This design was run with a modified .lib file in place of the original IHP SG13G2 PDK's. Gate delays, capacitances and power were changed (see the excerpt below), so these are not the results of the original IHP SG13G2. The PDK's .lef, .gds and wire RC files are unchanged.

<file path="src/rtl/sonic_cmd_pkg.sv">
// Shared definitions for the SoNIC command queue register block:
// register map, soft-reset key, command record layout and STATUS packing.
package sonic_cmd_pkg;

   // Register offsets on the PIO register bus
   localparam logic [7:0] REG_CMD_TYPE = 8'h00;
   localparam logic [7:0] REG_PARAM0   = 8'h01;
   localparam logic [7:0] REG_PARAM1   = 8'h02;
   localparam logic [7:0] REG_PARAM2   = 8'h03;
   localparam logic [7:0] REG_RESP_HI  = 8'h04;
   localparam logic [7:0] REG_RESP_LO  = 8'h05;
   localparam logic [7:0] REG_STATUS   = 8'h06;
   localparam logic [7:0] REG_DONE_CNT = 8'h07;

   // A CMD_TYPE write carrying this low half is a soft reset, not a command
   localparam logic [15:0] SOFT_RST_KEY = 16'hFFFF;

   // STATUS layout: {overflow, init, 14'b0, count[15:0]}
   localparam int STAT_OVF_BIT  = 31;
   localparam int STAT_INIT_BIT = 30;
   localparam int STAT_CNT_W    = 16;

   // One queued command; field order matches {type, p0, p1, p2, resp_hi, resp_lo}
   typedef struct packed {
      logic [31:0] cmd_type;
      logic [31:0] p0;
      logic [31:0] p1;
      logic [31:0] p2;
      logic [63:0] base_rc;
   } sonic_cmd_t;

   function automatic logic [31:0] pack_status(input logic ovf, input logic init_flag,
                                               input logic [STAT_CNT_W-1:0] cnt);
      logic [31:0] v;
      v = '0;
      v[STAT_OVF_BIT]  = ovf;
      v[STAT_INIT_BIT] = init_flag;
      v[STAT_CNT_W-1:0] = cnt;
      return v;
   endfunction

endpackage

</file>
<file path="src/rtl/sonic_cmd_queue_reg_fifo.sv">
// Show-ahead command FIFO. The head entry is presented combinationally and
// reads as all-zero while empty. A push into a full FIFO is accepted only
// when a pop happens on the same edge; otherwise it is dropped and flagged.
// Flush empties the FIFO and overrides any push or pop on that edge.
module sonic_cmd_fifo
   import sonic_cmd_pkg::*;
#(
   parameter int DEPTH = 4
) (
   input  logic                     clk_in,
   input  logic                     rstn,
   input  logic                     i_push,
   input  sonic_cmd_t               i_data,
   input  logic                     i_pop,
   input  logic                     i_flush,
   output sonic_cmd_t               o_head,
   output logic                     o_empty,
   output logic                     o_full,
   output logic [$clog2(DEPTH):0]   o_count,
   output logic                     o_push_ok,
   output logic                     o_drop
);

   localparam int PTR_W = $clog2(DEPTH);

   sonic_cmd_t         r_mem [DEPTH];
   logic [PTR_W-1:0]   r_wr_ptr;
   logic [PTR_W-1:0]   r_rd_ptr;
   logic [PTR_W:0]     r_count;

   logic w_empty;
   logic w_full;
   logic w_pop_ok;
   logic w_push_ok;

   assign w_empty   = (r_count == '0);
   assign w_full    = (r_count == (PTR_W+1)'(DEPTH));
   assign w_pop_ok  = i_pop && !w_empty && !i_flush;
   assign w_push_ok = i_push && !i_flush && (!w_full || w_pop_ok);

   assign o_empty   = w_empty;
   assign o_full    = w_full;
   assign o_count   = r_count;
   assign o_push_ok = w_push_ok;
   assign o_drop    = i_push && !i_flush && w_full && !w_pop_ok;
   assign o_head    = w_empty ? '0 : r_mem[r_rd_ptr];

   // Storage array: written at the tail on every accepted push
   always_ff @(posedge clk_in or negedge rstn) begin
      if (!rstn) begin
         for (int i = 0; i < DEPTH; i++) r_mem[i] <= '0;
      end else if (w_push_ok) begin
         r_mem[r_wr_ptr] <= i_data;
      end
   end

   // Pointers and occupancy; pointers wrap naturally since DEPTH is a power of 2
   always_ff @(posedge clk_in or negedge rstn) begin
      if (!rstn) begin
         r_wr_ptr <= '0;
         r_rd_ptr <= '0;
         r_count  <= '0;
      end else if (i_flush) begin
         r_wr_ptr <= '0;
         r_rd_ptr <= '0;
         r_count  <= '0;
      end else begin
         if (w_push_ok) r_wr_ptr <= r_wr_ptr + PTR_W'(1);
         if (w_pop_ok)  r_rd_ptr <= r_rd_ptr + PTR_W'(1);
         case ({w_push_ok, w_pop_ok})
            2'b10:   r_count <= r_count + (PTR_W+1)'(1);
            2'b01:   r_count <= r_count - (PTR_W+1)'(1);
            default: r_count <= r_count;
         endcase
      end
   end

endmodule

</file>
<file path="src/rtl/sonic_cmd_queue_reg.sv">
// SoNIC command register block. Host writes go through one input register
// (stage R) and all decode works on that stage. A CMD_TYPE write rings the
// doorbell and pushes the staged record into the command FIFO; the key value
// 0xFFFF in the low half instead soft-resets the block.
// Consumer handshake: the head is transferred on any clk_in edge where
// cmd_valid && cmd_ready; cmd_valid never depends on cmd_ready, and
// cmd_ready while cmd_valid is low has no effect.
module sonic_cmd_queue_reg
   import sonic_cmd_pkg::*;
#(
   parameter int DEPTH  = 4,
   parameter int ADDR_W = 8,
   parameter int CNT_W  = 32
) (
   input  logic              clk_in,
   input  logic              rstn,
   input  logic              prg_wrena,
   input  logic [31:0]       prg_wrdata,
   input  logic [ADDR_W-1:0] prg_addr,
   output logic [31:0]       prg_rddata,
   output logic              cmd_valid,
   input  logic              cmd_ready,
   output logic [31:0]       cmd_type,
   output logic [31:0]       cmd_param0,
   output logic [31:0]       cmd_param1,
   output logic [31:0]       cmd_param2,
   output logic [63:0]       cmd_base_rc,
   output logic              cmd_3dw_rcadd,
   input  logic              cmd_done,
   output logic              init,
   output logic              cmd_overflow
);

   localparam int FCNT_W = $clog2(DEPTH) + 1;

   // Stage R
   logic              r_wrena;
   logic [31:0]       r_wrdata;
   logic [ADDR_W-1:0] r_addr;

   // Staging and status state
   logic [31:0]       r_p0;
   logic [31:0]       r_p1;
   logic [31:0]       r_p2;
   logic [31:0]       r_resp_hi;
   logic [31:0]       r_resp_lo;
   logic [31:0]       r_last_type;
   logic              r_overflow;
   logic              r_init;
   logic [CNT_W-1:0]  r_done_cnt;
   logic [31:0]       r_rddata;

   logic              w_wr_type;
   logic              w_doorbell;
   logic              w_soft_rst;
   sonic_cmd_t        w_push_data;
   sonic_cmd_t        w_head;
   logic              w_empty;
   logic              w_full;
   logic [FCNT_W-1:0] w_count;
   logic              w_push_ok;
   logic              w_drop;
   logic [31:0]       w_rd_mux;

   assign w_wr_type  = r_wrena && (r_addr == ADDR_W'(REG_CMD_TYPE));
   assign w_doorbell = w_wr_type && (r_wrdata[15:0] != SOFT_RST_KEY);
   assign w_soft_rst = w_wr_type && (r_wrdata[15:0] == SOFT_RST_KEY);
   assign w_push_data = {r_wrdata, r_p0, r_p1, r_p2, r_resp_hi, r_resp_lo};

   // Register the host bus once; all decode happens on this stage
   always_ff @(posedge clk_in or negedge rstn) begin
      if (!rstn) begin
         r_wrena  <= 1'b0;
         r_wrdata <= '0;
         r_addr   <= '0;
      end else begin
         r_wrena  <= prg_wrena;
         r_wrdata <= prg_wrdata;
         r_addr   <= prg_addr;
      end
   end

   sonic_cmd_fifo #(.DEPTH(DEPTH)) u_fifo (
      .clk_in    (clk_in),
      .rstn      (rstn),
      .i_push    (w_doorbell),
      .i_data    (w_push_data),
      .i_pop     (cmd_ready),
      .i_flush   (w_soft_rst),
      .o_head    (w_head),
      .o_empty   (w_empty),
      .o_full    (w_full),
      .o_count   (w_count),
      .o_push_ok (w_push_ok),
      .o_drop    (w_drop)
   );

   // Staging registers; retained across pushes, cleared by soft reset
   always_ff @(posedge clk_in or negedge rstn) begin
      if (!rstn) begin
         r_p0      <= '0;
         r_p1      <= '0;
         r_p2      <= '0;
         r_resp_hi <= '0;
         r_resp_lo <= '0;
      end else if (w_soft_rst) begin
         r_p0      <= '0;
         r_p1      <= '0;
         r_p2      <= '0;
         r_resp_hi <= '0;
         r_resp_lo <= '0;
      end else if (r_wrena) begin
         if (r_addr == ADDR_W'(REG_PARAM0))  r_p0      <= r_wrdata;
         if (r_addr == ADDR_W'(REG_PARAM1))  r_p1      <= r_wrdata;
         if (r_addr == ADDR_W'(REG_PARAM2))  r_p2      <= r_wrdata;
         if (r_addr == ADDR_W'(REG_RESP_HI)) r_resp_hi <= r_wrdata;
         if (r_addr == ADDR_W'(REG_RESP_LO)) r_resp_lo <= r_wrdata;
      end
   end

   // Remember the most recent doorbell value for CMD_TYPE readback
   always_ff @(posedge clk_in or negedge rstn) begin
      if (!rstn)           r_last_type <= '0;
      else if (w_doorbell) r_last_type <= r_wrdata;
   end

   // Sticky overflow, init flag and completion counter
   always_ff @(posedge clk_in or negedge rstn) begin
      if (!rstn) begin
         r_overflow <= 1'b0;
         r_init     <= 1'b1;
         r_done_cnt <= '0;
      end else if (w_soft_rst) begin
         r_overflow <= 1'b0;
         r_init     <= 1'b1;
         r_done_cnt <= '0;
      end else begin
         if (w_drop)
            r_overflow <= 1'b1;
         else if (r_wrena && (r_addr == ADDR_W'(REG_STATUS)) && r_wrdata[STAT_OVF_BIT])
            r_overflow <= 1'b0;
         if (w_push_ok) r_init <= 1'b0;
         if (cmd_done)  r_done_cnt <= r_done_cnt + CNT_W'(1);
      end
   end

   // Read mux on the stage-R address; unmapped offsets read zero
   always_comb begin
      w_rd_mux = '0;
      case (r_addr)
         ADDR_W'(REG_CMD_TYPE): w_rd_mux = r_last_type;
         ADDR_W'(REG_PARAM0):   w_rd_mux = r_p0;
         ADDR_W'(REG_PARAM1):   w_rd_mux = r_p1;
         ADDR_W'(REG_PARAM2):   w_rd_mux = r_p2;
         ADDR_W'(REG_RESP_HI):  w_rd_mux = r_resp_hi;
         ADDR_W'(REG_RESP_LO):  w_rd_mux = r_resp_lo;
         ADDR_W'(REG_STATUS):   w_rd_mux = pack_status(r_overflow, r_init, STAT_CNT_W'(w_count));
         ADDR_W'(REG_DONE_CNT): w_rd_mux = 32'(r_done_cnt);
         default:               w_rd_mux = '0;
      endcase
   end

   // Registered read data, refreshed every clock
   always_ff @(posedge clk_in or negedge rstn) begin
      if (!rstn) r_rddata <= '0;
      else       r_rddata <= w_rd_mux;
   end

   assign prg_rddata    = r_rddata;
   assign cmd_valid     = !w_empty;
   assign cmd_type      = w_head.cmd_type;
   assign cmd_param0    = w_head.p0;
   assign cmd_param1    = w_head.p1;
   assign cmd_param2    = w_head.p2;
   assign cmd_base_rc   = w_head.base_rc;
   assign cmd_3dw_rcadd = (w_head.base_rc[63:32] == 32'd0);
   assign init          = r_init;
   assign cmd_overflow  = r_overflow;

   logic w_unused;
   assign w_unused = w_full;

endmodule

</file>
<file path="config.mk">
export PLATFORM = ihp-sg13g2
export DESIGN_NAME = sonic_cmd_queue_reg
export DESIGN_NICKNAME = d
export VERILOG_FILES = /design/src/rtl/sonic_cmd_pkg.sv /design/src/rtl/sonic_cmd_queue_reg_fifo.sv /design/src/rtl/sonic_cmd_queue_reg.sv
export SDC_FILE = /design/constraint.sdc
export NUM_CORES = 1
export LEC_CHECK = 0
export BUFFER_PORTS_ARGS = -buffer_cell sg13g2_buf_4
export CAP_MARGIN = 20
export CORE_MARGIN = 17
export CORE_UTILIZATION = 64
export DETAILED_ROUTE_END_ITERATION = 10
export LIB_FILES = /design/modified/sg13g2_stdcell_typ_1p20V_25C.lib
export PLACE_DENSITY = 0.87
export SLEW_MARGIN = 30
export SYNTH_ARGS = -nofsm -noshare
export SYNTH_HDL_FRONTEND = slang
export SYNTH_SLANG_ARGS = --single-unit
</file>
<file path="constraint.sdc">
create_clock -name clk_in -period 4.2 [get_ports clk_in]
set_clock_uncertainty 0.1 [all_clocks]
set_input_delay 0.84 -clock clk_in [delete_from_list [all_inputs] [get_ports clk_in]]
set_output_delay 0.84 -clock clk_in [all_outputs]
set_load 0.01 [all_outputs]
</file>
<file path="ihp-sg13g2_excerpts/config.mk">
# From ihp-sg13g2/config.mk (excerpt)
# The design's config.mk overrides what is set with ?=.
export DONT_USE_CELLS += \
sg13g2_lgcp_1 \
sg13g2_sighold \
sg13g2_slgcp_1 \
sg13g2_dfrbp_2
export IO_PLACER_V ?= Metal2
export IO_PLACER_H ?= Metal3
export MIN_ROUTING_LAYER    ?= Metal2
export MAX_ROUTING_LAYER    ?= Metal5
</file>
<file path="ihp-sg13g2_excerpts/tech.lef">
# From ihp-sg13g2/lef/sg13g2_tech.lef (excerpt)
LAYER Metal2
  TYPE ROUTING ;
  DIRECTION VERTICAL ;
  PITCH 0.48 ;
  WIDTH 0.20 ;
END Metal2
LAYER Metal3
  TYPE ROUTING ;
  DIRECTION HORIZONTAL ;
  PITCH 0.42 ;
  WIDTH 0.20 ;
END Metal3
LAYER Metal4
  TYPE ROUTING ;
  DIRECTION VERTICAL ;
  PITCH 0.48 ;
  WIDTH 0.20 ;
END Metal4
LAYER Metal5
  TYPE ROUTING ;
  DIRECTION HORIZONTAL ;
  PITCH 0.42 ;
  WIDTH 0.20 ;
END Metal5
# From ihp-sg13g2/lef/sg13g2_stdcell.lef (excerpt)
SITE CoreSite
  CLASS CORE ;
  SIZE 0.48 BY 3.78 ;
END CoreSite
</file>
<file path="ihp-sg13g2_excerpts/setRC.tcl">
# From ihp-sg13g2/setRC.tcl (excerpt)
# kohm/um and pF/um, for estimates until the routed wires are extracted.
set_layer_rc -layer Metal2 -resistance 2.53519E-03 -capacitance 1.69121E-04
set_layer_rc -layer Metal3 -resistance 1.54329E-03 -capacitance 1.82832E-04
set_layer_rc -layer Metal4 -resistance 6.31424E-04 -capacitance 1.66454E-04
set_layer_rc -layer Metal5 -resistance 6.84051E-04 -capacitance 8.57431E-05
set_wire_rc -signal -resistance 2.07259E-03 -capacitance 1.73072E-04
set_wire_rc -clock -resistance 2.48603E-03 -capacitance 1.44812E-04
</file>
<file path="ihp-sg13g2_excerpts/modified/cells.lib">
/* modified .lib (not the original values) */
/* Excerpt of the modified library that the flow read. Cells: for some kinds of gate, the type with
   the most total area after synthesis (run 1). It also covers part of the worst setup path after
   layout (run 1). Some of that path's arcs have their delay table, with only the index points near
   the path's slews and loads. Where several tables fit an arc's edges, the slowest sets its delay;
   tables that set no delay on this path are left out. The other tables are samples, cut to their
   first index points. Other cells, attributes and tables are omitted. */
/* /design/modified/sg13g2_stdcell_typ_1p20V_25C.lib (modified) */
library (sg13g2_stdcell_typ_1p20V_25C) {
  delay_model : table_lookup;
  capacitive_load_unit (1,pf);
  leakage_power_unit : "1pW";
  time_unit : "1ns";
  voltage_unit : "1V";
  input_threshold_pct_fall : 50;
  input_threshold_pct_rise : 50;
  nom_voltage : 1.2;
  output_threshold_pct_fall : 50;
  output_threshold_pct_rise : 50;
  slew_lower_threshold_pct_fall : 20;
  slew_lower_threshold_pct_rise : 20;
  slew_upper_threshold_pct_fall : 80;
  slew_upper_threshold_pct_rise : 80;
  power_lut_template (POWER_7x7ds1) {
    variable_1 : input_transition_time;
    variable_2 : total_output_net_capacitance;
  }
  lu_table_template (TIMING_DELAY_7x7ds1) {
    variable_1 : input_net_transition;
    variable_2 : total_output_net_capacitance;
  }
  power_lut_template (passive_POWER_7x1ds1) {
    variable_1 : input_transition_time;
  }
  cell (sg13g2_a21oi_1) {
    area : 9.072;
    cell_leakage_power : 112.187;
    pin (Y) {
      direction : "output";
      function : "!((A1*A2)+B1)";
      timing () {
        related_pin : "A1";
        timing_sense : negative_unate;
        timing_type : combinational;
        cell_rise (TIMING_DELAY_7x7ds1) {
          index_1 ("0.0186, 0.0966");
          index_2 ("0.001, 0.0234, 0.039");
          values ( \
            "0.0605142, 0.230527, 0.346669", \
            "0.0937157, 0.272399, 0.389089" \
          );
        }
      }
    }
    pin (A1) {
      direction : "input";
      capacitance : 0.00337559;
    }
    pin (A2) {
      direction : "input";
      capacitance : 0.00341543;
    }
    pin (B1) {
      direction : "input";
      capacitance : 0.00322368;
    }
  }
  cell (sg13g2_and2_1) {
    area : 9.072;
    cell_leakage_power : 88.0704;
    pin (X) {
      direction : "output";
      function : "(A*B)";
    }
    pin (A) {
      direction : "input";
      capacitance : 0.00226288;
    }
    pin (B) {
      direction : "input";
      capacitance : 0.00225715;
    }
  }
  cell (sg13g2_and4_1) {
    area : 14.5152;
    pin (X) {
      direction : "output";
      function : "(A*B*C*D)";
      timing () {
        related_pin : "A";
        timing_sense : positive_unate;
        timing_type : combinational;
        cell_rise (TIMING_DELAY_7x7ds1) {
          index_1 ("0.0186, 0.0966, 0.174");
          index_2 ("0.001, 0.0234, 0.039");
          values ( \
            "0.139953, 0.241879, 0.297928", \
            "0.176948, 0.279718, 0.335667", \
            "0.207163, 0.311061, 0.367383" \
          );
        }
      }
    }
    pin (A) {
      direction : "input";
      capacitance : 0.0021091;
    }
    pin (B) {
      direction : "input";
      capacitance : 0.00222125;
    }
    pin (C) {
      direction : "input";
      capacitance : 0.00221716;
    }
    pin (D) {
      direction : "input";
      capacitance : 0.00222424;
    }
  }
  cell (sg13g2_buf_1) {
    area : 7.2576;
    cell_leakage_power : 73.9124;
    pin (X) {
      direction : "output";
      function : "A";
    }
    pin (A) {
      direction : "input";
      capacitance : 0.00271607;
    }
  }
  cell (sg13g2_buf_2) {
    area : 9.072;
    pin (X) {
      direction : "output";
      function : "A";
      timing () {
        related_pin : "A";
        timing_sense : positive_unate;
        timing_type : combinational;
        cell_rise (TIMING_DELAY_7x7ds1) {
          index_1 ("0.0186, 0.0966");
          index_2 ("0.0468, 0.078");
          values ( \
            "0.179207, 0.241353", \
            "0.233907, 0.295985" \
          );
        }
      }
    }
    pin (A) {
      direction : "input";
      capacitance : 0.00314311;
    }
  }
  cell (sg13g2_dfrbpq_1) {
    area : 48.9888;
    cell_leakage_power : 398.202;
    pin (Q) {
      direction : "output";
      function : "IQ";
    }
    pin (CLK) {
      direction : "input";
      capacitance : 0.00321283;
      internal_power () {
        rise_power (passive_POWER_7x1ds1) {
          index_1 ("0.0186, 0.0966, 0.174");
          values ( \
            "0.0152446, 0.0147115, 0.0147479" \
          );
        }
      }
    }
    pin (D) {
      direction : "input";
      capacitance : 0.00164676;
    }
    pin (RESET_B) {
      direction : "input";
      capacitance : 0.00590053;
    }
    ff (IQ,IQN) {
      clear : "RESET_B'";
      clocked_on : "CLK";
      next_state : "D";
    }
  }
  cell (sg13g2_dfrbpq_2) {
    area : 50.8032;
    pin (Q) {
      direction : "output";
      function : "IQ";
      timing () {
        related_pin : "CLK";
        timing_sense : non_unate;
        timing_type : rising_edge;
        cell_rise (TIMING_DELAY_7x7ds1) {
          index_1 ("0.0186, 0.0966");
          index_2 ("0.078, 0.1296");
          values ( \
            "0.387441, 0.485544", \
            "0.438826, 0.537058" \
          );
        }
      }
    }
    pin (CLK) {
      direction : "input";
      capacitance : 0.00322371;
    }
    pin (D) {
      direction : "input";
      capacitance : 0.001651;
    }
    pin (RESET_B) {
      direction : "input";
      capacitance : 0.00595164;
    }
    ff (IQ,IQN) {
      clear : "RESET_B'";
      clocked_on : "CLK";
      next_state : "D";
    }
  }
  cell (sg13g2_inv_1) {
    area : 5.4432;
    cell_leakage_power : 44.7323;
    pin (Y) {
      direction : "output";
      function : "!(A)";
      timing () {
        related_pin : "A";
        timing_sense : negative_unate;
        timing_type : combinational;
        cell_rise (TIMING_DELAY_7x7ds1) {
          index_1 ("0.0186, 0.0966, 0.174");
          index_2 ("0.001, 0.0234, 0.039");
          values ( \
            "0.0382503, 0.157908, 0.238335", \
            "0.0740901, 0.236925, 0.320556", \
            "0.0919943, 0.299516, 0.392901" \
          );
        }
      }
    }
    pin (A) {
      direction : "input";
      capacitance : 0.00260938;
    }
  }
  cell (sg13g2_mux2_1) {
    area : 18.144;
    cell_leakage_power : 285.753;
    pin (X) {
      direction : "output";
      function : "(!S*A0)+(S*A1)";
      internal_power () {
        related_pin : "S";
        rise_power (POWER_7x7ds1) {
          index_1 ("0.0186, 0.0966, 0.174");
          index_2 ("0.001, 0.0234, 0.039");
          values ( \
            "0.0142505, 0.0148481, 0.0148912", \
            "0.0141071, 0.0146744, 0.0147661", \
            "0.0140581, 0.0145142, 0.0146109" \
          );
        }
      }
    }
    pin (A0) {
      direction : "input";
      capacitance : 0.00347569;
    }
    pin (A1) {
      direction : "input";
      capacitance : 0.00360576;
    }
    pin (S) {
      direction : "input";
      capacitance : 0.00631289;
    }
  }
  cell (sg13g2_mux4_1) {
    area : 38.1024;
    pin (X) {
      direction : "output";
      function : "(A0*(!S0*!S1))+(A1*(S0*!S1))+(A2*(!S0*S1))+(A3*(S0*S1))";
      timing () {
        related_pin : "S0";
        timing_sense : negative_unate;
        timing_type : combinational;
        when : "(A2 * !A3 * S1)";
        cell_fall (TIMING_DELAY_7x7ds1) {
          index_1 ("0.0186, 0.0966, 0.174");
          index_2 ("0.001, 0.0234");
          values ( \
            "0.294201, 0.416426", \
            "0.353986, 0.475999", \
            "0.392124, 0.514004" \
          );
        }
      }
    }
    pin (A0) {
      direction : "input";
      capacitance : 0.003478;
    }
    pin (A1) {
      direction : "input";
      capacitance : 0.00344968;
    }
    pin (A2) {
      direction : "input";
      capacitance : 0.00347631;
    }
    pin (A3) {
      direction : "input";
      capacitance : 0.00355351;
    }
    pin (S0) {
      direction : "input";
      capacitance : 0.010311;
    }
    pin (S1) {
      direction : "input";
      capacitance : 0.00627256;
    }
  }
  cell (sg13g2_nand2_1) {
    area : 7.2576;
    cell_leakage_power : 93.4324;
    pin (Y) {
      direction : "output";
      function : "!(A*B)";
      timing () {
        related_pin : "A";
        timing_sense : negative_unate;
        timing_type : combinational;
        cell_rise (TIMING_DELAY_7x7ds1) {
          index_1 ("0.0186, 0.0966");
          index_2 ("0.001, 0.0234");
          values ( \
            "0.0270344, 0.103364", \
            "0.0520097, 0.15412" \
          );
        }
      }
      internal_power () {
        related_pin : "B";
        rise_power (POWER_7x7ds1) {
          index_1 ("0.0186, 0.0966");
          index_2 ("0.001, 0.0234");
          values ( \
            "0.00364448, 0.00392014", \
            "0.00335947, 0.0036658" \
          );
        }
      }
    }
    pin (A) {
      direction : "input";
      capacitance : 0.00305909;
    }
    pin (B) {
      direction : "input";
      capacitance : 0.00315681;
    }
  }
  cell (sg13g2_nor2b_1) {
    area : 9.072;
    cell_leakage_power : 144.586;
    pin (Y) {
      direction : "output";
      function : "!(A+!B_N)";
      timing () {
        related_pin : "B_N";
        timing_sense : positive_unate;
        timing_type : combinational;
        cell_fall (TIMING_DELAY_7x7ds1) {
          index_1 ("0.0186, 0.0966");
          index_2 ("0.001, 0.0234, 0.039");
          values ( \
            "0.0742502, 0.142278, 0.186373", \
            "0.116328, 0.185844, 0.230037" \
          );
        }
      }
    }
    pin (A) {
      direction : "input";
      capacitance : 0.00377129;
    }
    pin (B_N) {
      direction : "input";
      capacitance : 0.00292305;
    }
  }
  cell (sg13g2_o21ai_1) {
    area : 9.072;
    cell_leakage_power : 82.316;
    pin (Y) {
      direction : "output";
      function : "!((A1+A2)*B1)";
      timing () {
        related_pin : "A1";
        timing_sense : negative_unate;
        timing_type : combinational;
        cell_rise (TIMING_DELAY_7x7ds1) {
          index_1 ("0.0186, 0.0966, 0.174");
          index_2 ("0.001, 0.0234");
          values ( \
            "0.0748625, 0.250462", \
            "0.10679, 0.286756", \
            "0.12755, 0.317817" \
          );
        }
      }
    }
    pin (A1) {
      direction : "input";
      capacitance : 0.00418072;
    }
    pin (A2) {
      direction : "input";
      capacitance : 0.00414234;
    }
    pin (B1) {
      direction : "input";
      capacitance : 0.00397994;
    }
  }
  cell (sg13g2_or3_1) {
    area : 12.7008;
    cell_leakage_power : 68.2769;
    pin (X) {
      direction : "output";
      function : "(A+B+C)";
      timing () {
        related_pin : "A";
        timing_sense : positive_unate;
        timing_type : combinational;
        cell_rise (TIMING_DELAY_7x7ds1) {
          index_1 ("0.0186, 0.0966");
          index_2 ("0.001, 0.0234, 0.039");
          values ( \
            "0.100062, 0.204905, 0.272656", \
            "0.163435, 0.268889, 0.336578" \
          );
        }
      }
    }
    pin (A) {
      direction : "input";
      capacitance : 0.00233481;
    }
    pin (B) {
      direction : "input";
      capacitance : 0.00227487;
    }
    pin (C) {
      direction : "input";
      capacitance : 0.00216277;
    }
  }
  cell (sg13g2_xor2_1) {
    area : 14.5152;
    cell_leakage_power : 129.372;
    pin (X) {
      direction : "output";
      function : "(A^B)";
      timing () {
        related_pin : "A";
        timing_sense : non_unate;
        timing_type : combinational;
        cell_rise (TIMING_DELAY_7x7ds1) {
          index_1 ("0.0186, 0.0966");
          index_2 ("0.001, 0.0234, 0.039");
          values ( \
            "0.0857403, 0.278374, 0.410308", \
            "0.127516, 0.3267, 0.459063" \
          );
        }
      }
    }
    pin (A) {
      direction : "input";
      capacitance : 0.00626234;
    }
    pin (B) {
      direction : "input";
      capacitance : 0.00559781;
    }
  }
}
</file>
The following results are with the modified .lib, not the original.
# ---- Yosys cells after proc, flatten, opt, wreduce, memory -nomap -nowiden
# Index checks and enable logic that the tools add are counted.
dict set report classes {
  n_addsub 5
  mul 0
  div 0
  order_cmp 3
  eq_ne 12
  shift 0
  n_mux 36
  n_bitwise 2
  n_reduce_logical 36
}
# operator count
set op_table {}
lappend op_table {{$bwmux W768} 1}
lappend op_table {{$mux W192} 4}
lappend op_table {{$mux W32} 17}
lappend op_table {{$bmux W192 S2} 1}
lappend op_table {{$demux W192 S2} 1}
lappend op_table {{$pmux W32 S8} 1}
lappend op_table {{$add A32 B1 Y32 const B} 1}
lappend op_table {{$eq A8 B3 Y1 const B} 4}
lappend op_table {{$logic_not A32 Y1} 1}
lappend op_table {{$reduce_bool A2 Y1} 9}
lappend op_table {{$eq A16 B16 Y1 const B} 1}
lappend op_table {{$eq A8 B2 Y1 const B} 2}
lappend op_table {{$ne A16 B16 Y1 const B} 1}
lappend op_table {{$logic_and A1 B1 Y1} 12}
lappend op_table {{$reduce_and A2 Y1} 5}
lappend op_table {{$eq A8 B1 Y1 const B} 1}
lappend op_table {{$logic_not A8 Y1} 1}
lappend op_table {{$mux W2} 4}
lappend op_table {{$ge A3 B3 Y1 const B} 2}
lappend op_table {{$not A2 Y3} 2}
lappend op_table {{$pmux W3 S2} 1}
lappend op_table {{$reduce_bool A3 Y1} 2}
lappend op_table {{$mux W1} 5}
lappend op_table {{$add A2 B1 Y2 const B} 2}
lappend op_table {{10 further kinds} 13}
dict set report totals {
  register_bits 1074
  latchBits 0
  ram_bits 0
  mem_bits_ro 0
  inputBits 45
  wordCells 130
  mem_count 0
}

# ---- Depth between registers and ports, before layout
# Gate-level depths: netlist (run 1).
dict set report logic_depth {
  depth_word 10
  depth_mapped 12
}

# ---- Cells and area by module
# Synthesis (run 1) repeated with hierarchy kept, for this count alone.
dict set report unflattened {
  cells_unflattened 3476
  area_unflattened_um2 90024.6
}
# mod n_inst cells_per_inst area_each_um2 seq_area_each_um2
set modules_own_cells {}
lappend modules_own_cells {sonic_cmd_fifo 1 2135 65020.8 37966.3}
lappend modules_own_cells {sonic_cmd_queue_reg 1 1341 25003.8 14647.7}

# ---- Worst setup path before layout (run 1)
# OpenSTA, ideal clock, no wires.
dict set report synth_path {
  path_type {register -> output}
  startpoint {register u_fifo.r_rd_ptr[0]}
  endpoint {output cmd_param0[0]}
  arrival_time_ns 2.152
  slack_ns 1.108
  stages_incl_launch_ff 7
  n_path_buf 4
  path_cell_list {dfrbpq_1 -> buf_2 -> buf_2 -> buf_2 -> buf_2 -> mux4_1 -> nor2b_1}
}
dict set report synth_between {
  elab_chain_len 5
}
# element line_no
set synth_rtl {}
lappend synth_rtl {{start: declaration} sonic_cmd_queue_reg_fifo.sv:28} ;# logic [PTR_W-1:0] r_rd_ptr;
lappend synth_rtl {{start signal: assignment} sonic_cmd_queue_reg_fifo.sv:69} ;# if (w_pop_ok) r_rd_ptr <= r_rd_ptr + PTR_W'(1);
lappend synth_rtl {{$not A2 Y3 (implied by the code)} sonic_cmd_queue_reg_fifo.sv:46} ;# assign o_head = w_empty ? '0 : r_mem[r_rd_ptr];
lappend synth_rtl {{$bmux W192 S2} sonic_cmd_queue_reg_fifo.sv:46}
lappend synth_rtl {{$mux W192 (implied by the code) (2 in series)} sonic_cmd_queue_reg_fifo.sv:46}
lappend synth_rtl {{$mux W192} sonic_cmd_queue_reg_fifo.sv:46}
lappend synth_rtl {{end: declaration} sonic_cmd_queue_reg.sv:24} ;# output logic [31:0] cmd_param0,
# No other way between the ends. The select of a mux whose other input is x is not followed.

# ---- Worst setup path after layout (run 1)
dict set report layout_path {
  startpoint {register u_fifo.r_rd_ptr[0]}
  endpoint {output cmd_3dw_rcadd}
}
dict set report layout_between {
  elab_chain_len 6
}
# element line_no
set layout_rtl {}
lappend layout_rtl {{$not A2 Y3 (implied by the code)} sonic_cmd_queue_reg_fifo.sv:46}
lappend layout_rtl {{$bmux W192 S2} sonic_cmd_queue_reg_fifo.sv:46}
lappend layout_rtl {{$mux W192 (implied by the code) (2 in series)} sonic_cmd_queue_reg_fifo.sv:46}
lappend layout_rtl {{$mux W192} sonic_cmd_queue_reg_fifo.sv:46}
lappend layout_rtl {{$logic_not A32 Y1} sonic_cmd_queue_reg.sv:176} ;# assign cmd_3dw_rcadd = (w_head.base_rc[63:32] == 32'd0);
lappend layout_rtl {{end: declaration} sonic_cmd_queue_reg.sv:28} ;# output logic cmd_3dw_rcadd,
# No other way between the ends. The select of a mux whose other input is x is not followed.

# ---- Cells and area after synthesis (run 1), for the excerpt's cell types
# cell count total_area_um2
set synth_cell_usage {}
lappend synth_cell_usage {dfrbpq_1 1074 52614.0}
lappend synth_cell_usage {mux2_1 809 14678.5}
lappend synth_cell_usage {mux4_1 197 7506.2}
lappend synth_cell_usage {nand2_1 373 2707.1}
lappend synth_cell_usage {buf_1 312 2264.4}
lappend synth_cell_usage {nor2b_1 196 1778.1}
lappend synth_cell_usage {a21oi_1 170 1542.2}
lappend synth_cell_usage {buf_2 64 580.6}
lappend synth_cell_usage {xor2_1 19 275.8}
lappend synth_cell_usage {and2_1 14 127.0}
lappend synth_cell_usage {o21ai_1 14 127.0}
lappend synth_cell_usage {and4_1 7 101.6}
lappend synth_cell_usage {inv_1 16 87.1}
lappend synth_cell_usage {or3_1 2 25.4}
lappend synth_cell_usage {{other types (19)} 330 4845.0}
lappend synth_cell_usage {{all cells} 3597 89259.9}

# ---- Cell delays on the worst setup path of the routed design (run 1)
# Loads are pin plus wire capacitance. Wire resistance can move a delay away from a plain table lookup.
dict set report layout_launch {
  path_type {register -> output}
  launch_clock_arrival_ns 0.6480
}
# cell pins edges wire_delay_in_ns input_transition_ns output_load_pF arc_delay_ns out_arrival_ns
set layout_path_arcs {}
lappend layout_path_arcs {dfrbpq_2 {CLK to Q} {rise to rise} 0.0000 0.0368 0.0887 0.4165 1.0645}
lappend layout_path_arcs {buf_8 {A to X} {rise to rise} 0.0058 0.2534 0.0681 0.2332 1.3034}
lappend layout_path_arcs {buf_2 {A to X} {rise to rise} 0.0004 0.0762 0.0521 0.2295 1.5334}
lappend layout_path_arcs {mux4_1 {S0 to X} {rise to fall} 0.0008 0.1602 0.0042 0.4028 1.9369}
lappend layout_path_arcs {nor2b_1 {B_N to Y} {fall to fall} 0.0000 0.0645 0.0146 0.1406 2.0776}
lappend layout_path_arcs {nor4_1 {B to Y} {fall to rise} 0.0002 0.0832 0.0182 0.4249 2.5027}
lappend layout_path_arcs {and2_1 {B to X} {rise to rise} 0.0004 0.4417 0.0057 0.2265 2.7296}
lappend layout_path_arcs {and4_1 {A to X} {rise to rise} 0.0001 0.0566 0.0148 0.2208 2.9505}
lappend layout_path_arcs {buf_4 {A to X} {rise to rise} 0.0004 0.1032 0.0179 0.1833 3.1342}
dict set report layout_capture {
  arrival_time_ns 3.1346
  required_ns 3.2600
  slack_ns 0.1254
}

The following results are with the modified .lib, not the original.
==> results.toml, run 1 <==
[status]
status = "finished, violations left"
failed_checks = "fanout limit"

[route]
drt_wl_total_mm = 203
drt_iter0_drc = 2978
wl_metal3_mm = 86.6
antenna_left = 0
dr_wl_metal4_mm = 15.7
route.detailed.drc = 0
vias = 33121
first_pass_iters = 7
wire_per_inst_um = 48.1
wl_metal2_mm = 98.9
avgViaCountPerCell = 7.85

[setup_path]
r2r_setup_slack_ps = 240
crit_path_top_delay_cell = "dfrbpq_2"
rr_endpoint = "u_fifo.r_mem[366]"
crit_chain = "buf_8 -> buf_2 -> mux4_1 -> nor2b_1 -> nor4_1 -> and2_1 -> and4_1 -> buf_4"
worstPathRequired_ps = 3260
arrival_ps = 3130
max_stage_delay_ps = 420
ff2ff_path_depth = 8
cp-start-kind = "flip-flop"
reg2reg_from = "r_addr[6]"
crit_fanout = 8
worstSetupPathType = "flip-flop to output pin"
crit_path_end_kind = "output pin"

[finish]
final_area_um2 = 102000
area_growth_pct = 14.1
num_antenna_cells = 0
nets = 4257
drive_gt1_share_pct = 14.1

[worst_hold_path]
hold_depth = 1
hp-class = "primary input to flip-flop"
hold_start = "prg_wrdata[21]"
holdPathEnd = "r_wrdata[21]"

[yosys]
yosysSeqAreaShare_pct = 58.9
ys_types = 33
yosysWarnings = 1
ys_top_cells_by_count = "dfrbpq_1, mux2_1, nand2_1"
avgSynthCellArea_um2 = 24.8
syn-instance-count = 3597
synth_flop_cell = "dfrbpq_1"
ys_ff_latch = 1074
synth_area_leaders = "dfrbpq_1, mux2_1, mux4_1, nand2_1, buf_1"
synth_area_um2 = 89300
syn-num-nets = 3642
synth_top_area_cell = "dfrbpq_1"
yosysMostFrequentCell = "dfrbpq_1"
synth_top_area_share_pct = 58.9

[floorplanning]
die_h_um = 407
fp.dieW_um = 407
coreArea_um2 = 138000
die-area_um2 = 166000
n_tap_cell = 0
start_util_pct = 64.6
ioPinCount = 273
rows = 98

[timing]
hold_ws_ps = 202
drv_fanout = 1
max_freq_mhz = 245
hold_viol_final = 0
drv_slew = 0
setup_viol = 0
finalSetupTns_ps = 0
worst_pin_slew_ps = 1180
relSlewSlack_pct = 53.1
layout_min_cycle_time_ps = 4070
fin_crit_sh_pct = 97.0

[placed_design]
numPortBuffers = 272
placed_area_um2 = 93100
hpwl_mm = 142
routabilityCongestion = 0.561

[global_routing]
grt_usage_pct = 15.4
grt_overflow = 0
grt_pass1_vias = 33518
grt_antenna_before_repair = 0
grt_pass1_wl_mm = 291
grt_max_degree = 17

[cts]
clk_pin_slew_ps = 40
cts_made_buffers = 184
htree_levels = 5
cts_sinks = 1074
cts_tree = "done"
cts_root_buffer = "buf_16"
clk_latency_ps = 670
clock_path_buffers = 4

[power]
p_leak_nw = 2390
peakVddDrop_mv = 9.42
p_per_area_nw_per_um2 = 384

[run]
cap_violations = 0
## per-stage QoR
stage | instances | worst slack, ps | utilization (%) | power (mW)
after floorplan | 3597 | 1110 | - | 23.9
after global placement | 4022 | 419 | 67.4 | 24.8
after detailed placement | 4022 | 368 | 67.4 | 24.9
after CTS | 4214 | 20.0 | 73.7 | 39.0
after global routing | 4218 | -10.0 | 73.7 | 39.5
final | 4218 | 125 | 73.7 | 39.1
## placed cells by master, fill, tap and decap left out, types with 2 or more instances in the layout
cell      netlist  final
dfrbpq_1     1074   1072
mux2_1        809    809
buf_1         312    503
nand2_1       373    373
buf_4          15    285
mux4_1        197    197
nor2b_1       196    196
buf_16         17    191
a21oi_1       170    170
a22oi_1        82     82
buf_2          64     82
nor2_1         53     53
nand4_1        39     39
buf_8          58     25
xor2_1         19     19
inv_1          16     16
and2_1         14     14
o21ai_1        14     14
xnor2_1        14     14
nand3_1        13     13
nor3_1         11     10
nor4_1          8      8
and4_1          7      7
a221oi_1        5      5
nor4_2          4      4
nand2b_1        3      3
a21o_1          2      2
or2_1           2      2
or3_1           2      2
dfrbpq_2        0      2
## how the worst max path moves through the flow
| stage | to | cells past startpoint | start |
|---|---|---|---|
| after CTS | cmd_param1[1] | 7 | u_fifo.r_rd_ptr[0] |
| after floorplan | cmd_param0[0] | 6 | u_fifo.r_rd_ptr[0] |
| final | cmd_3dw_rcadd | 8 | u_fifo.r_rd_ptr[0] |
| after detailed placement | u_fifo.r_mem[141] | 7 | r_addr[6] |
| after global placement | u_fifo.r_mem[182] | 8 | r_addr[6] |
| after global routing | cmd_3dw_rcadd | 8 | u_fifo.r_rd_ptr[0] |
## kinds of logic after synthesis
logic type / Yosys count / synth area share (%)
muxes: 1006 / 24.9
buffers and inverters: 482 / 5.93
AOI/OAI and AO/OA: 274 / 2.99
DFF: 1074 / 58.9
and+or+nand+nor: 728 / 6.75
xor gates and xnor gates: 33 / 0.537
## final cells by class
cell class,count,area [um2]
flip-flops and latches,1074,52600
inverters,16,87.1
clock inverters,1,18.1
fillers,4713,36300
repair buffers,895,9120
multi-input cells,2041,31400
clock buffers,191,8660
## power by group
group | total (mW) | internal, mW | switching [mW]
clock | 14.3 | 10.7 | 3.64
combinational | 5.17 | 3.65 | 1.52
sequential | 19.6 | 19.3 | 0.241
## registers in the layout (all words and copies together), names as in the netlist
signal and count:
u_fifo.r_mem 768, u_fifo.o_count 3, r_wrena 1, r_wrdata 32
u_fifo.r_rd_ptr 2, r_resp_hi 32, r_resp_lo 32, prg_rddata 32
r_p2 32, init 1, cmd_overflow 1, r_done_cnt 32
r_addr 8, r_p1 32, u_fifo.r_wr_ptr 2, r_p0 32
r_last_type 32
## timing repair
action,CTS,global route
gates resized for setup,14,6
setup buffers,0,4
hold buffers,0,0
setup endpoints to repair,123,58
gates cloned,0,0
pin swaps,0,1
## per-layer routing
metal   vias to the layer above  global-route usage, %  part of all wire, %
Metal5                        -                  0.276                 0.79
Metal2                    16249                   37.4                   49
Metal1                    14984                      -                    -
Metal4                      115                   1.64                  7.7
Metal3                     1773                   23.7                   43
## critical path, delay by kind of cell (launching register included)
family	cells	cell delay [ps]
AND/OR/NAND/NOR	4	1010
buffers and inverters	3	640
flip-flops	1	420
multiplexers	1	400
(Power assumes the default switching activity.)
==> inputs of run 2 (changes only) <==
--- a/config.mk
+++ b/config.mk
@@ -7,6 +7,7 @@
 export LEC_CHECK = 0
 export BUFFER_PORTS_ARGS = -buffer_cell sg13g2_buf_4
 export CAP_MARGIN = 20
+export CORE_ASPECT_RATIO = 0.6
 export CORE_MARGIN = 17
 export CORE_UTILIZATION = 64
 export DETAILED_ROUTE_END_ITERATION = 10
==> constraint.sdc (replaced) <==
create_clock -name clk_in -period 5 [get_ports clk_in]
set_clock_uncertainty 0.1 [all_clocks]
set_input_delay 1 -clock clk_in [delete_from_list [all_inputs] [get_ports clk_in]]
set_output_delay 1 -clock clk_in [all_outputs]
set_load 0.01 [all_outputs]
The following results are with the modified .lib, not the original.
==> run 2 against run 1 <==
  * The flow still finishes with violations (fanout limit)
  * Non-clock buffer count is 40 lower
  * Clock-buffer cell count stayed put
  * Worst hold slack better by 170 ps
  * Sequential share of layout area is 0.35 points higher
  * Largest power group unchanged
==> results.toml, run 2 (synthesis results as in run 1) <==
[setup_path]
crit_chain = "buf_2 -> buf_8 -> buf_4 -> buf_1 -> mux4_1 -> nor2b_1 -> buf_4"
reg2reg_from = "r_addr[7]"
rr_endpoint = "u_fifo.r_mem[332]"
crit_fanout = 8
cp-start-kind = "flip-flop"
worstSetupPathType = "flip-flop to output pin"
worstPathRequired_ps = 3900
crit_path_top_delay_cell = "dfrbpq_1"
arrival_ps = 3730
crit_path_end_kind = "output pin"
max_stage_delay_ps = 640
cp_common_cell = "buf_4"
r2r_setup_slack_ps = 920
ff2ff_path_depth = 8

[finish]
final_area_um2 = 101000
largest_register_ff_count = 768
layout.cells.non_filler = 4178
top_register = "u_fifo.r_mem"
area_growth_pct = 13.4
layout_commonest_cell = "dfrbpq_1"
post-route-util_pct = 73.2
num_antenna_cells = 0
drive_gt1_share_pct = 12.9
nets = 4217
mostFrequentLayoutCells = "dfrbpq_1, mux2_1, buf_1"

[worst_hold_path]
hold_start = "u_fifo.r_mem[170]"
hp-class = "flip-flop to flip-flop"
hold_depth = 2
holdPathEnd = "u_fifo.r_mem[170]"

[timing]
drv_slew = 0
drv_fanout = 1
max_freq_mhz = 207
worst_pin_slew_ps = 785
layout_min_cycle_time_ps = 4830
relSlewSlack_pct = 68.7
setup_viol = 0
hold_viol_final = 0
fin_crit_sh_pct = 96.6
layout_setup_ws_ps = 171

[power]
peakVddDrop_mv = 13.1
p_leak_nw = 2390
p_per_area_nw_per_um2 = 323

[cts]
cts_setup_buffers = 0
clk_pin_slew_ps = 40
cts_tree = "done"
cts_sinks = 1074
clk_latency_ps = 640
cts_root_buffer = "buf_16"
cts_made_buffers = 184
htree_levels = 5
clock_path_buffers = 4

[global_routing]
grt_antenna_before_repair = 1
grt_max_degree = 17
grt_usage_pct = 14.6
grt_pass1_vias = 33424
grt_pass1_wl_mm = 280
grt_overflow = 0

[status]
failed_checks = "fanout limit"
status = "finished, violations left"

[run]
cap_violations = 0

[floorplanning]
n_tap_cell = 0
rows = 76
die-area_um2 = 167000
coreArea_um2 = 138000
start_util_pct = 64.5
ioPinCount = 273
fp.dieW_um = 516
die_h_um = 323

[route]
drt_iter0_drc = 2095
route.detailed.drc = 0
drt_wl_total_mm = 192
antenna_left = 0
avgViaCountPerCell = 7.64
vias = 31937
first_pass_iters = 6
wire_per_inst_um = 46.1

[placed_design]
numPortBuffers = 272
placed_area_um2 = 92500
pre_cts_slack_ps = 729
hpwl_mm = 143
routabilityCongestion = 0.546
dp_cells = 3986
==> run 2: power breakdown <==
part	internal, mW	total, mW	switching [mW]
Sequential	16.3	16.5	0.200
Clock	8.99	12.0	3.03
Combinational	3.00	4.21	1.21
Total	28.2	32.7	4.45
==> run 2: worst max path at each step <==
stage	start	to	slack, ps
5_1_grt	u_fifo.r_rd_ptr[0]	cmd_param1[18]	-9
6_report	u_fifo.r_rd_ptr[0]	cmd_param0[29]	170
2_1_floorplan	u_fifo.r_rd_ptr[0]	cmd_param0[0]	1750
3_5_place_dp	u_fifo.r_rd_ptr[0]	cmd_type[26]	730
4_1_cts	u_fifo.r_rd_ptr[0]	cmd_type[5]	1
3_3_place_gp	u_fifo.r_rd_ptr[0]	cmd_type[22]	860
==> run 2: routing by layer <==
metal	vias to the layer above	GRT usage [%]	wire length (um)
Metal5	-	0.293	1790
Metal4	98	0.686	9230
Metal3	1337	25.4	92400
Metal2	15631	32.5	89100
Metal1	14871	-	-
==> run 2: cell type report <==
class	count	area (um2)
Multi-Input combinational cell	2041	31400
Timing Repair Buffer	855	8440
Clock inverter	1	18.1
Inverter	16	87.1
Clock buffer	191	8660
Fill cell	4876	37100
Sequential cell	1074	52600
==> run 2: repair_timing <==
action,4_1_cts,5_1_grt
resized for setup,2,10
hold buffers,0,0
hold endpoints to repair,0,0
pin swaps,0,1
setup endpoints to repair,3,38
==> run 2: worst max-delay path, delay by kind of cell, from the launching register on <==
kind	cells	cell delay, ps
buffers and inverters	5	1770
flip-flops	1	640
multiplexers	1	480
AND/OR/NAND/NOR	1	180
==> run 2: metrics by stage <==
step / TNS, ps / hold WS (ps) / power (mW)
after floorplan: 0 / 263 / 20.1
after global placement: 0 / 305 / 20.8
after detailed placement: 0 / 321 / 20.8
after CTS: 0 / 286 / 32.6
after global routing: -20.0 / 280 / 33.1
final: 0 / 368 / 32.7
